File: config.mk
export PLATFORM = asap7
export DESIGN_NAME = bus_source_arbiter
export DESIGN_NICKNAME = d
export VERILOG_FILES = /design/src/rtl/bus_source_arbiter.sv
export SDC_FILE = /design/constraint.sdc
export NUM_CORES = 1
export LEC_CHECK = 0
export BUFFER_PORTS_ARGS = -buffer_cell BUFx2_ASAP7_75t_R
export CORE_MARGIN = 1.5
export CORE_UTILIZATION = 40
export CORNER = TC
export CTS_CLUSTER_SIZE = 16
export DETAILED_ROUTE_END_ITERATION = 16
export PLACE_DENSITY = 0.64
export SLEW_MARGIN = 5
export SYNTH_ARGS = -nofsm -noshare
export SYNTH_HDL_FRONTEND = slang
export SYNTH_SLANG_ARGS = --single-unit
File: constraint.sdc
# times in ps, capacitances in fF
create_clock -name clock -period 720 [get_ports clock]
set_input_delay 36 -clock clock [delete_from_list [all_inputs] [get_ports clock]]
set_output_delay 36 -clock clock [all_outputs]
set_load 3 [all_outputs]
File: src/rtl/bus_source_arbiter.sv
// Bus source arbiter: round-robin selection of the bus driver, producing a
// registered select code and a one-hot grant. The owner may keep the bus
// for a bounded number of extra cycles while it holds lock.
module bus_source_arbiter #(
    parameter int N_SRC    = 24,
    parameter int SEL_W    = 5,
    parameter int MAX_HOLD = 15
) (
    input  logic             clock,
    input  logic             clear,
    input  logic [N_SRC-1:0] src_req,
    input  logic             lock,
    output logic [SEL_W-1:0] Select,
    output logic [N_SRC-1:0] grant,
    output logic             bus_valid,
    output logic             contention,
    output logic             hold_timeout
);

    localparam int CNT_W = $clog2(MAX_HOLD + 1);

    typedef enum logic [1:0] {
        IDLE,
        GRANT,
        HOLD
    } stateT;

    stateT            state, stateNext;
    logic [SEL_W-1:0] ptr, ptrNext;
    logic [SEL_W-1:0] owner, ownerNext;
    logic [CNT_W-1:0] holdCnt, holdCntNext;
    logic [SEL_W-1:0] selectNext;
    logic [N_SRC-1:0] grantNext;
    logic             busValidNext;
    logic             contentionNext;
    logic             timeoutNext;

    logic [SEL_W-1:0] releasePtr;
    logic [N_SRC-1:0] ownerMask;
    logic [N_SRC-1:0] arbReq;
    logic [SEL_W-1:0] arbPtr;
    logic             arbFound;
    logic [SEL_W-1:0] arbWinner;
    logic             multiReq;
    logic             doRelease;

    // Pick the request set and start point for this edge: all requests from
    // the stored pointer when idle, otherwise everyone but the current owner
    // starting just past the owner (used only when the owner releases).
    always_comb begin
        releasePtr = (owner == SEL_W'(N_SRC - 1)) ? '0 : owner + SEL_W'(1);
        ownerMask  = {{(N_SRC-1){1'b0}}, 1'b1} << owner;
        multiReq   = (src_req & (src_req - N_SRC'(1))) != '0;
        if (state == IDLE) begin
            arbReq = src_req;
            arbPtr = ptr;
        end else begin
            arbReq = src_req & ~ownerMask;
            arbPtr = releasePtr;
        end
    end

    // Round-robin search: first set request at arbPtr, arbPtr+1, ... wrapping
    // at N_SRC-1 so unused select codes can never be produced.
    always_comb begin
        int               idx;
        logic [SEL_W-1:0] idxSel;
        arbFound  = 1'b0;
        arbWinner = '0;
        idx       = 0;
        idxSel    = '0;
        for (int k = 0; k < N_SRC; k++) begin
            idx = int'(arbPtr) + k;
            if (idx >= N_SRC) begin
                idx = idx - N_SRC;
            end
            idxSel = SEL_W'(idx);
            if (!arbFound && arbReq[idxSel]) begin
                arbFound  = 1'b1;
                arbWinner = idxSel;
            end
        end
    end

    // Next-state logic: grant from idle, promote to hold under lock, and on
    // release hand the bus straight to the next requester when there is one.
    always_comb begin
        stateNext      = state;
        ptrNext        = ptr;
        ownerNext      = owner;
        holdCntNext    = holdCnt;
        selectNext     = Select;
        grantNext      = grant;
        busValidNext   = bus_valid;
        contentionNext = 1'b0;
        timeoutNext    = 1'b0;
        doRelease      = 1'b0;

        case (state)
            IDLE: begin
                if (arbFound) begin
                    stateNext      = GRANT;
                    ownerNext      = arbWinner;
                    selectNext     = arbWinner;
                    grantNext      = {{(N_SRC-1){1'b0}}, 1'b1} << arbWinner;
                    busValidNext   = 1'b1;
                    contentionNext = multiReq;
                    holdCntNext    = '0;
                end
            end
            GRANT: begin
                if (lock && src_req[owner]) begin
                    stateNext   = HOLD;
                    holdCntNext = CNT_W'(1);
                end else begin
                    doRelease = 1'b1;
                end
            end
            HOLD: begin
                if (!lock || !src_req[owner]) begin
                    doRelease = 1'b1;
                end else if (holdCnt == CNT_W'(MAX_HOLD)) begin
                    doRelease   = 1'b1;
                    timeoutNext = 1'b1;
                end else begin
                    holdCntNext = holdCnt + CNT_W'(1);
                end
            end
            default: begin
                stateNext = IDLE;
            end
        endcase

        if (doRelease) begin
            ptrNext     = releasePtr;
            holdCntNext = '0;
            if (arbFound) begin
                stateNext      = GRANT;
                ownerNext      = arbWinner;
                selectNext     = arbWinner;
                grantNext      = {{(N_SRC-1){1'b0}}, 1'b1} << arbWinner;
                busValidNext   = 1'b1;
                contentionNext = multiReq;
            end else begin
                stateNext    = IDLE;
                grantNext    = '0;
                busValidNext = 1'b0;
            end
        end
    end

    // State and output registers; clear drops ownership immediately.
    always_ff @(posedge clock or posedge clear) begin
        if (clear) begin
            state        <= IDLE;
            ptr          <= '0;
            owner        <= '0;
            holdCnt      <= '0;
            Select       <= '0;
            grant        <= '0;
            bus_valid    <= 1'b0;
            contention   <= 1'b0;
            hold_timeout <= 1'b0;
        end else begin
            state        <= stateNext;
            ptr          <= ptrNext;
            owner        <= ownerNext;
            holdCnt      <= holdCntNext;
            Select       <= selectNext;
            grant        <= grantNext;
            bus_valid    <= busValidNext;
            contention   <= contentionNext;
            hold_timeout <= timeoutNext;
        end
    end

endmodule

==> summary.txt, run 1 <==
Clocking
  • Clock Tree Buf Depth: 2
  • Worst-Skew Late Latency: 58 ps
  • TritonCTS buffer count: 5
  • TritonCTS clock tree: done
  • Root Buffer: BUFx4
  • H-Tree Depth: 2
  • Hold buffer count at cts: 0
  • Clk slew on worst S/H paths: 25 ps
  • CTS Sinks: 44

Cells and area
  • Most frequent cells in the layout: BUFx3, AND3x1, OR3x1
  • Nets: 1165
  • Fill cells: 1479
  • Inserted Diodes: 0
  • Leading cell type in the layout, fill and taps excluded: BUFx3
  • Syn-to-layout area delta: 14.6%
  • Share of cells above drive strength 1: 42.1%

GRT
  • First-pass GRT wire length: 5390 um
  • Gr usage total: 10.3%
  • Vias in the first global route: 9470
  • Largest net degree at the start of global routing: 45
  • Global route total overflow: 0

Drt
  • Final WL: 3730 um
  • Pre-antenna DRT Iters: 4
  • Wire length per cell: 2.95 um
  • ANT nets after route: 0
  • Vias per std cell: 9.24
  • Wire length on M2: 1330 um
  • Routed M4 length: 549 um
  • Vias: 11700
  • DRC: 0
  • 1st-iter DRT viols: 386
  • M3 routed WL: 1730 um

Job
  • Max_cap viols: 0

Die
  • Core ar.: 285 um2
  • Initial Util: 40.8%
  • Die width: 20.0 um
  • Full die area: 402 um2
  • Row count: 62
  • Die Y: 20.0 um
  • IO Count: 59

Synth
  • Post-synth top area share: 14.3%
  • Post-synthesis sequential area ratio: 14.3%
  • Cell variety after synth: 46
  • #FFs+latches synth: 44
  • Post-Synthesis Cells: 993
  • Synth Cell Area: 116 um2
  • Synth Flop Type: DFFASRHQNx1
  • Area leader, netlist: DFFASRHQNx1
  • Synth area leaders: DFFASRHQNx1, OR3x1, AND3x1, OA21x2, AO21x1
  • Syn Area/Cell: 0.117 um2
  • Synth warn: 1
  • Asr flop ratio synth: 100%

Setup path
  • Data required, critical path: 762 ps
  • Critical path's top delay family: simple AND/OR/NAND/NOR gates
  • Crit path capture type: flip-flop
  • Crit path buf inv count: 3
  • Slowest stage cell, crit path: DFFASRHQNx1
  • Most frequent cell on the critical path: AND3x1
  • Crit start category: flip-flop
  • Largest fanout on the critical path: 12
  • Setup CP Type: reg2reg
  • Worst path cell trace: NAND2x2 -> BUFx6f -> AND4x1 -> OR3x1 -> BUFx3 -> AND2x4 -> AND3x1 -> AOI221x1 -> BUFx3 -> OA21x2 -> AND3x1 -> AO32x1 -> OR5x1 -> OR4x1 -> OAI22x1 -> AND3x1 -> AO22x1
  • Crit path DAT: 762 ps
  • Worst path max stage delay: 79 ps

Timing
  • Final hold vios: 0
  • Max_slew headroom: 41.6%
  • FMAX: 1.39 GHz
  • Pins over their slew limit: 0
  • Final worst-path cycle share: 100%
  • Unrepaired setup endpoints after global routing: true
  • Clk_skew: 3.29 ps
  • Min cycle time layout: 720 ps
  • Worst-Margin Slew: 187 ps
  • Final setup violation count: 1
  • Setup ws final: -0.103 ps

Status
  • Failing checks: setup timing
  • Outcome: finished with violations

Worst hold path
  • Type of the worst min-delay path: in2reg

Placement
  • Pre-CTS setup slack: 5.22 ps
  • Routability congestion estimate: 0.642
  • I/O Buffers: 58
  • Post-DP HPWL: 2940 um
-- final timing paths --
check	cells past startpoint	start	slack, ps	to
max in group asynchronous	2	clear	665	grant[23]$_DFFE_PP0P_
hold reg to reg	1	Select[0]$_DFF_PP0_	56	Select[0]$_DFF_PP0_
min in group asynchronous	2	clear	18	Select[0]$_DFF_PP0_
hold / removal	3	lock	13	hold_timeout$_DFF_PP0_
setup / recovery	17	state[1]$_DFFE_PP0P_	-0.1	grant[1]$_DFFE_PP0P_
setup reg to reg	17	state[1]$_DFFE_PP0P_	-0.1	grant[1]$_DFFE_PP0P_
-- routing by layer --
metal | vias up | GRT usage, %
M1 | 4140 | -
M3 | 1098 | 20.1
M2 | 6293 | 24.9
M6 | 2 | 0
M7 | - | 0
M4 | 129 | 3.58
M5 | 6 | 1.74
-- layout make-up --
cell class	count	area [um2]	share of cell area [%]
clock buffer	7	0.758	0.569
multi-input combinational	825	92.6	69.5
tap	124	3.62	2.71
timing repair buffer	174	15.6	11.7
inverter	44	1.95	1.47
sequential	44	16.7	12.5
tie	44	1.92	1.44
clock inverter	1	0.0875	0.0657
-- worst reg2reg max path, delay by kind of cell (launching register included) --
family	cells	stage delay, ps
buf+inv	3	107
flops	1	79
compound gates	5	155
simple gates	9	362
-- cell usage after synthesis, types with 5 or more instances --
| library cell | instances |
|---|---|
| OA211x2 | 40 |
| OR2x2 | 30 |
| MAJx2 | 6 |
| AOI22x1 | 5 |
| NAND2x1 | 41 |
| AO21x1 | 58 |
| AO22x2 | 6 |
| NOR2x1 | 24 |
| AO32x1 | 15 |
| AOI21x1 | 21 |
| OR4x1 | 40 |
| AND4x1 | 21 |
| AND2x2 | 54 |
| OA31x2 | 17 |
| BUFx3 | 10 |
| AO22x1 | 15 |
| OA22x2 | 8 |
| OR3x1 | 93 |
| OA21x2 | 74 |
| AND3x1 | 90 |
| OAI21x1 | 21 |
| INVx1 | 43 |
| OAI22x1 | 16 |
| NOR3x1 | 7 |
| XNOR2x2 | 10 |
| AO221x1 | 17 |
| AO211x2 | 20 |
| DFFASRHQNx1 | 44 |
| AND5x1 | 14 |
| AOI211x1 | 5 |
| OR5x1 | 25 |
| NAND3x1 | 9 |
| BUFx2 | 67 |
-- per-stage QoR --
step	cell area [um2]	utilization [%]	setup TNS (ps)	hold slack, ps	cells
after floorplan	118	-	0	55.0	1036
after global placement	128	45.0	0	56.7	1224
after detailed placement	128	45.0	0	57.6	1224
after CTS	129	45.3	0	12.6	1232
after global routing	133	46.8	-28.8	12.2	1263
final	133	46.8	-0.103	12.7	1263
-- flip-flops by register name (all words and copies together) (netlist names) --
name and cells:
holdCnt 4, hold_timeout 1, state 2, owner 4
bus_valid 1, grant 24, contention 1, Select 2
ptr 5
-- cells by family after synthesis --
kind of cell / Yosys count / synth area share, %
compound gates: 356 / 39.6
xor+xnor: 14 / 1.93
fa+ha+maj: 6 / 0.677
buf+inv: 123 / 6.85
flops: 44 / 14.3
other cells: 1 / 0.0376
simple gates: 449 / 36.5
-- repair_timing --
item | 4_1_cts | 5_1_grt
setup endpoints to repair | 0 | 26
setup buffers | 0 | 27
resized for setup | 0 | 35
Power of run 1 is not shown: default switching activity piles up to over one toggle a cycle in this logic, so the estimate is an artifact.
==> run 2, diff against run 1 <==
--- a/config.mk
+++ b/config.mk
@@ -9,9 +9,10 @@
 export CORE_MARGIN = 1.5
 export CORE_UTILIZATION = 40
 export CORNER = TC
+export CTS_BUF_LIST = BUFx16f_ASAP7_75t_R
 export CTS_CLUSTER_SIZE = 16
 export DETAILED_ROUTE_END_ITERATION = 16
-export PLACE_DENSITY = 0.64
+export PLACE_DENSITY = 0.63
 export SLEW_MARGIN = 5
 export SYNTH_ARGS = -nofsm -noshare
 export SYNTH_HDL_FRONTEND = slang
==> run 2 against run 1 <==
  * The flow now finishes without violations
  * Critical endpoint is now grant[5]$_DFFE_PP0P_
  * Non-clock buffer count down 18
  * Die area unchanged
  * Largest cell class unchanged
  * Critical path type unchanged
  * Critical path depth down 1
  * Clock skew down 0.32 ps
  * Register-to-register slack better by 9 ps
==> summary.txt, run 2 (synthesis results as in run 1) <==
Status
  • Outcome: finished, final reports clean (was finished with violations)

Clocking
  • TritonCTS buffer count: 5 (unchanged)
  • H-Tree Depth: 2 (unchanged)
  • Clk slew on worst S/H paths: 12 ps (was 25 ps)
  • CTS Sinks: 44 (unchanged)
  • Clock Tree Buf Depth: 2 (unchanged)
  • Root Buffer: BUFx16f (was BUFx4)
  • Worst-Skew Late Latency: 42 ps (was 58 ps)
  • TritonCTS clock tree: done (unchanged)
  • Hold buffer count at cts: 0 (unchanged)

Die
  • Row count: 62 (unchanged)
  • Full die area: 402 um2 (unchanged)
  • IO Count: 59 (unchanged)
  • Die Y: 20.0 um (unchanged)
  • Core ar.: 285 um2 (unchanged)
  • Die width: 20.0 um (unchanged)
  • Initial Util: 40.8% (unchanged)

Setup path
  • Setup CP Type: reg2reg (unchanged)
  • Capture point of the worst reg-to-reg path: grant[5]$_DFFE_PP0P_ (was grant[1]$_DFFE_PP0P_)
  • Crit path capture type: flip-flop (unchanged)
  • Crit start category: flip-flop (unchanged)
  • Flop2flop setup slack: 9 ps (was -0.1 ps)
  • Crit path buf inv count: 2 (was 3)
  • Worst path max stage delay: 83 ps (was 79 ps)
  • Critical path's top delay family: simple AND/OR/NAND/NOR gates (unchanged)
  • Worst-case reg-to-reg path depth: 16 (was 17)
  • Crit path DAT: 734 ps (was 762 ps)
  • Slowest stage cell, crit path: DFFASRHQNx1 (unchanged)
  • Largest fanout on the critical path: 19 (was 12)
  • Reg-to-reg startpoint: owner[1]$_DFF_PP0_ (was state[1]$_DFFE_PP0P_)
  • Worst path cell trace: XNOR2x2 -> AO21x1 -> BUFx6f -> OR3x1 -> OA211x2 -> OA33x2 -> OA211x2 -> OR3x1 -> OR4x1 -> BUFx4f -> OR5x1 -> OA22x2 -> AND5x1 -> NAND2x1 -> AND4x1 -> AO22x2 (was NAND2x2 -> BUFx6f -> AND4x1 -> OR3x1 -> BUFx3 -> AND2x4 -> AND3x1 -> AOI221x1 -> BUFx3 -> OA21x2 -> AND3x1 -> AO32x1 -> OR5x1 -> OR4x1 -> OAI22x1 -> AND3x1 -> AO22x1)
  • Data required, critical path: 743 ps (was 762 ps)

Cells and area
  • Nets: 1147 (was 1165)
  • Inserted Diodes: 0 (unchanged)
  • Biggest registers after layout: grant x24, ptr x5 (unchanged)
  • Share of cells above drive strength 1: 40.7% (was 42.1%)
  • Leading cell type in the layout, fill and taps excluded: OR3x1 (was BUFx3)
  • Fin area: 131 um2 (was 133 um2)
  • Syn-to-layout area delta: 12.9% (was 14.6%)
  • Largest register FFs: 24 (unchanged)
  • Largest Register: grant (unchanged)
  • Most frequent cells in the layout: OR3x1, AND3x1, BUFx3 (was BUFx3, AND3x1, OR3x1)

Drt
  • Routed M4 length: 522 um (was 549 um)
  • DRC: 0 (unchanged)
  • Final WL: 3670 um (was 3730 um)
  • Vias per std cell: 9.24 (about the same)
  • Wire length per cell: 2.95 um (about the same)
  • 1st-iter DRT viols: 433 (was 386)
  • Wire length on M2: 1320 um (was 1330 um)
  • ANT nets after route: 0 (unchanged)
  • M3 routed WL: 1720 um (was 1730 um)
  • Vias: 11500 (was 11700)
  • Pre-antenna DRT Iters: 6 (was 4)

Timing
  • Worst-Margin Slew: 193 ps (was 187 ps)
  • Clk_skew: 2.97 ps (was 3.29 ps)
  • Min cycle time layout: 711 ps (was 720 ps)
  • Final hold vios: 0 (unchanged)
  • FMAX: 1.41 GHz (was 1.39 GHz)
  • Max_slew headroom: 39.7% (was 41.6%)
  • Pins over their slew limit: 0 (unchanged)
  • Setup ws final: 8.90 ps (was -0.103 ps)
  • Final setup violation count: 0 (was 1)
  • Final worst-path cycle share: 98.8% (was 100%)

GRT
  • Global route total overflow: 0 (unchanged)
  • Gr usage total: 10.3% (about the same)
  • First-pass GRT wire length: 5390 um (about the same)
  • Vias in the first global route: 9561 (was 9470)
  • Largest net degree at the start of global routing: 45 (unchanged)

Worst hold path
  • Type of the worst min-delay path: in2reg (unchanged)
  • WHS Endpoint: hold_timeout$_DFF_PP0_ (unchanged)
  • Hold Path Origin: lock (unchanged)
  • Min-Delay Path Depth: 3 (unchanged)

Placement
  • Routability congestion estimate: 0.667 (was 0.642)
  • Post-DP HPWL: 2950 um (was 2940 um)
  • Pre-CTS setup slack: 17.0 ps (was 5.22 ps)
  • I/O Buffers: 58 (unchanged)
  • Placed inst area: 128 um2 (about the same)

Job
  • Max_cap viols: 0 (unchanged)
## run 2: changes by cell type in the layout (fill, tap and decap cells not counted), sizes merged
cell  change
BUF      -20
INV       +2
## run 2: worst register-to-register path, delay by kind of cell, from the launching register on
family	cells	stage delay [ps]
XOR/XNOR	1	52
AND/OR/NAND/NOR	7	281
AO/OA/AOI/OAI	6	213
flip-flops	1	83
buffers and inverters	2	65
## run 2: area by class of cell
cell class	count	area [um2]
well taps	124	3.62
clock buffers	5	1.60
multi-input cells	825	92.0
fillers	1538	154
flip-flops and latches	44	16.7
inverters	44	1.95
repair buffers	156	13.3
tie cells	44	1.92
clock inverters	3	0.175
## run 2: worst max-delay path by stage
| stage | from | end | slack, ps | depth (start not counted) |
|---|---|---|---|---|
| finish | owner[1]$_DFF_PP0_ | grant[5]$_DFFE_PP0P_ | 9 | 16 |
| global route | state[1]$_DFFE_PP0P_ | grant[5]$_DFFE_PP0P_ | -1 | 18 |
| detailed placement | owner[1]$_DFF_PP0_ | grant[12]$_DFFE_PP0P_ | 17 | 15 |
| floorplan | state[1]$_DFFE_PP0P_ | grant[5]$_DFFE_PP0P_ | 29 | 17 |
| CTS | owner[1]$_DFF_PP0_ | grant[5]$_DFFE_PP0P_ | 12 | 15 |
| global placement | owner[1]$_DFF_PP0_ | grant[0]$_DFFE_PP0P_ | 21 | 16 |
## run 2: through the flow
step	utilization [%]	hold WS (ps)	cells	setup TNS, ps
after floorplan	-	55.0	1036	0
after global placement	45.0	57.0	1229	0
after detailed placement	45.0	57.3	1229	0
after CTS	45.7	33.5	1237	0
after global routing	46.1	34.6	1245	-3.21
final	46.1	33.7	1245	0
## run 2: what timing repair did
item	4_1_cts	5_1_grt
endpoints found under the setup margin	0	24
gates resized for setup	0	11
setup buffers	0	8
## run 2: routing by layer
layer / vias up / part of all wire (%) / track usage (%)
M2: 6194 / 36 / 25.2
M4: 121 / 14 / 3.05
M7: - / 0.054 / 0.125
M3: 1069 / 47 / 20.1
M1: 4104 / - / -
M6: 4 / 0.27 / 0.107
M5: 8 / 2.7 / 1.72
Power of run 2 is left out for the same reason.
==> run 3, diff against run 2 <==
--- a/config.mk
+++ b/config.mk
@@ -6,6 +6,7 @@
 export NUM_CORES = 1
 export LEC_CHECK = 0
 export BUFFER_PORTS_ARGS = -buffer_cell BUFx2_ASAP7_75t_R
+export CORE_ASPECT_RATIO = 1.2
 export CORE_MARGIN = 1.5
 export CORE_UTILIZATION = 40
 export CORNER = TC
@@ -13,7 +14,7 @@
 export CTS_CLUSTER_SIZE = 16
 export DETAILED_ROUTE_END_ITERATION = 16
 export PLACE_DENSITY = 0.63
-export SLEW_MARGIN = 5
+export SLEW_MARGIN = 20
 export SYNTH_ARGS = -nofsm -noshare
 export SYNTH_HDL_FRONTEND = slang
 export SYNTH_SLANG_ARGS = --single-unit
==> run 3 against run 2 <==
  * Final cell count increased by 1.5%
  * Clock-buffer cell count unchanged
  * Flip-flop and latch count unchanged
  * Design area increased by 1.3%
  * Wire length increased by 3.1%
  * Critical path depth unchanged
  * Utilization increased by 0.47 points
  * Fmax decreased by 0.17%
  * First-iteration DRC count increased by 7.6%
  * Highest routed layer unchanged
  * Via count increased by 1.1%
==> summary.txt, run 3 (synthesis results as in run 1) <==
Die
  • Initial Util: 40.7% (was 40.8%)
  • Row count: 68 (was 62)
  • Die width: 18.6 um (was 20.0 um)
  • IO Count: 59 (unchanged)
  • Die Y: 21.7 um (was 20.0 um)
  • Core ar.: 286 um2 (was 285 um2)
  • Full die area: 402 um2 (about the same)

Timing
  • Final worst-path cycle share: 98.9% (was 98.8%)
  • Min cycle time layout: 712 ps (was 711 ps)
  • Final hold vios: 0 (unchanged)
  • Final setup violation count: 0 (unchanged)
  • FMAX: 1.40 GHz (was 1.41 GHz)
  • Worst-Margin Slew: 189 ps (was 193 ps)
  • Clk_skew: 3.23 ps (was 2.97 ps)
  • Unrepaired setup endpoints after global routing: true
  • Pins over their slew limit: 0 (unchanged)
  • Max_slew headroom: 40.9% (was 39.7%)

Setup path
  • Setup CP Type: reg2reg (unchanged)
  • Crit path capture type: flip-flop (unchanged)
  • Largest fanout on the critical path: 27 (was 19)
  • Data required, critical path: 742 ps (was 743 ps)
  • Crit start category: flip-flop (unchanged)
  • Flop2flop setup slack: 8 ps (was 9 ps)
  • Crit path DAT: 735 ps (was 734 ps)

Drt
  • Vias per std cell: 9.19 (was 9.24)
  • Routed M4 length: 382 um (was 522 um)
  • 1st-iter DRT viols: 466 (was 433)
  • ANT nets after route: 0 (unchanged)
  • Wire length on M2: 1240 um (was 1320 um)
  • Wire length per cell: 3.00 um (was 2.95 um)
  • Final WL: 3790 um (was 3670 um)
  • M3 routed WL: 1980 um (was 1720 um)
  • Pre-antenna DRT Iters: 4 (was 6)
  • Vias: 11600 (was 11500)
  • DRC: 0 (unchanged)

Cells and area
  • Leading cell type in the layout, fill and taps excluded: OR3x1 (unchanged)
  • Largest register FFs: 24 (unchanged)
  • Share of cells above drive strength 1: 41.2% (was 40.7%)
  • Most frequent cells in the layout: OR3x1, AND3x1, BUFx3 (unchanged)
  • Post-route non-filler standard cell count: 1264 (was 1245)
  • Largest Register: grant (unchanged)
  • Inserted Diodes: 0 (unchanged)
  • Biggest registers after layout: grant x24, ptr x5 (unchanged)
  • Nets: 1154 (was 1147)
  • Syn-to-layout area delta: 14.3% (was 12.9%)

Clocking
  • Clk slew on worst S/H paths: 12 ps (about the same)
  • H-Tree Depth: 2 (unchanged)
  • Clock Tree Buf Depth: 2 (unchanged)
  • TritonCTS clock tree: done (unchanged)
  • Root Buffer: BUFx16f (unchanged)
  • CTS Sinks: 44 (unchanged)
  • Worst-Skew Late Latency: 42 ps (about the same)
  • TritonCTS buffer count: 5 (unchanged)

Placement
  • Post-DP HPWL: 3060 um (was 2950 um)
  • Placed insts: 1243 (was 1229)
  • I/O Buffers: 58 (unchanged)
  • Routability congestion estimate: 0.626 (was 0.667)

Worst hold path
  • Type of the worst min-delay path: in2async (was in2reg)

Status
  • Outcome: finished, final reports clean (unchanged)

GRT
  • First-pass GRT wire length: 5590 um (was 5390 um)
  • Largest net degree at the start of global routing: 45 (unchanged)
  • Gr usage total: 10.7% (was 10.3%)
  • Vias in the first global route: 9726 (was 9561)
  • Global route total overflow: 0 (unchanged)

Job
  • Max_cap viols: 0 (unchanged)
run 3: layer usage:
layer  vias to the layer above  share of wire [%]  GRT usage, %
M2                        6294                 33          23.0
M7                           -               0.29         0.276
M4                         147                 10          1.77
M5                           4                4.8          3.19
M3                        1054                 52          23.4
M1                        4119                  -             -
M6                           4                  0        0.0310
run 3: layout make-up:
type | count | area (um2)
fillers | 1507 | 153
multi-input cells | 825 | 91.9
flip-flops and latches | 44 | 16.7
repair buffers | 163 | 14.8
well taps | 136 | 3.97
inverters | 44 | 1.95
tie cells | 44 | 1.92
clock buffers | 5 | 1.60
clock inverters | 3 | 0.175
run 3: worst paths after layout:
path / from / cells past startpoint / endpoint
setup reg to reg: owner[0]$_DFF_PP0_ / 16 / grant[12]$_DFFE_PP0P_
hold / removal: clear / 2 / state[1]$_DFFE_PP0P_
hold reg to reg: ptr[3]$_DFFE_PP0P_ / 1 / ptr[3]$_DFFE_PP0P_
max in group asynchronous: clear / 2 / grant[23]$_DFFE_PP0P_
min in group clock: lock / 3 / hold_timeout$_DFF_PP0_
setup / recovery: owner[0]$_DFF_PP0_ / 16 / grant[12]$_DFFE_PP0P_
run 3: repair_timing:
| item | CTS | global route |
|---|---|---|
| resized for setup | 0 | 12 |
| endpoints found under the setup margin | 0 | 28 |
| setup buffers | 0 | 12 |
| hold buffers | 0 | 0 |
run 3: stage by stage:
step / area, um2 / setup TNS (ps) / setup slack [ps] / hold WS, ps / utilization (%)
floorplan: 118 / 0 / 29.2 / 55.0 / -
global placement: 130 / 0 / 9.36 / 57.1 / 45.4
detailed placement: 130 / 0 / 7.11 / 57.8 / 45.4
CTS: 131 / 0 / 4.03 / 36.8 / 46.0
global route: 133 / -4.82 / -1.64 / 37.3 / 46.6
finish: 133 / 0 / 7.68 / 35.3 / 46.6
run 3: worst max-delay path: stages, from the launching register on:
cell and delay [ps]:
DFFASRHQNx1 71, BUFx6f 29, XNOR2x2 35, AOI21x1 28
BUFx6f 33, OR3x1 31, OA211x2 42, OA33x2 44
OA211x2 44, OR3x1 34, OR4x2 57, BUFx12f 29
OR5x1 66, OA211x2 43, NAND2x1 22, AND4x1 42
AO22x2 26
Power of run 3 is left out for the same reason.
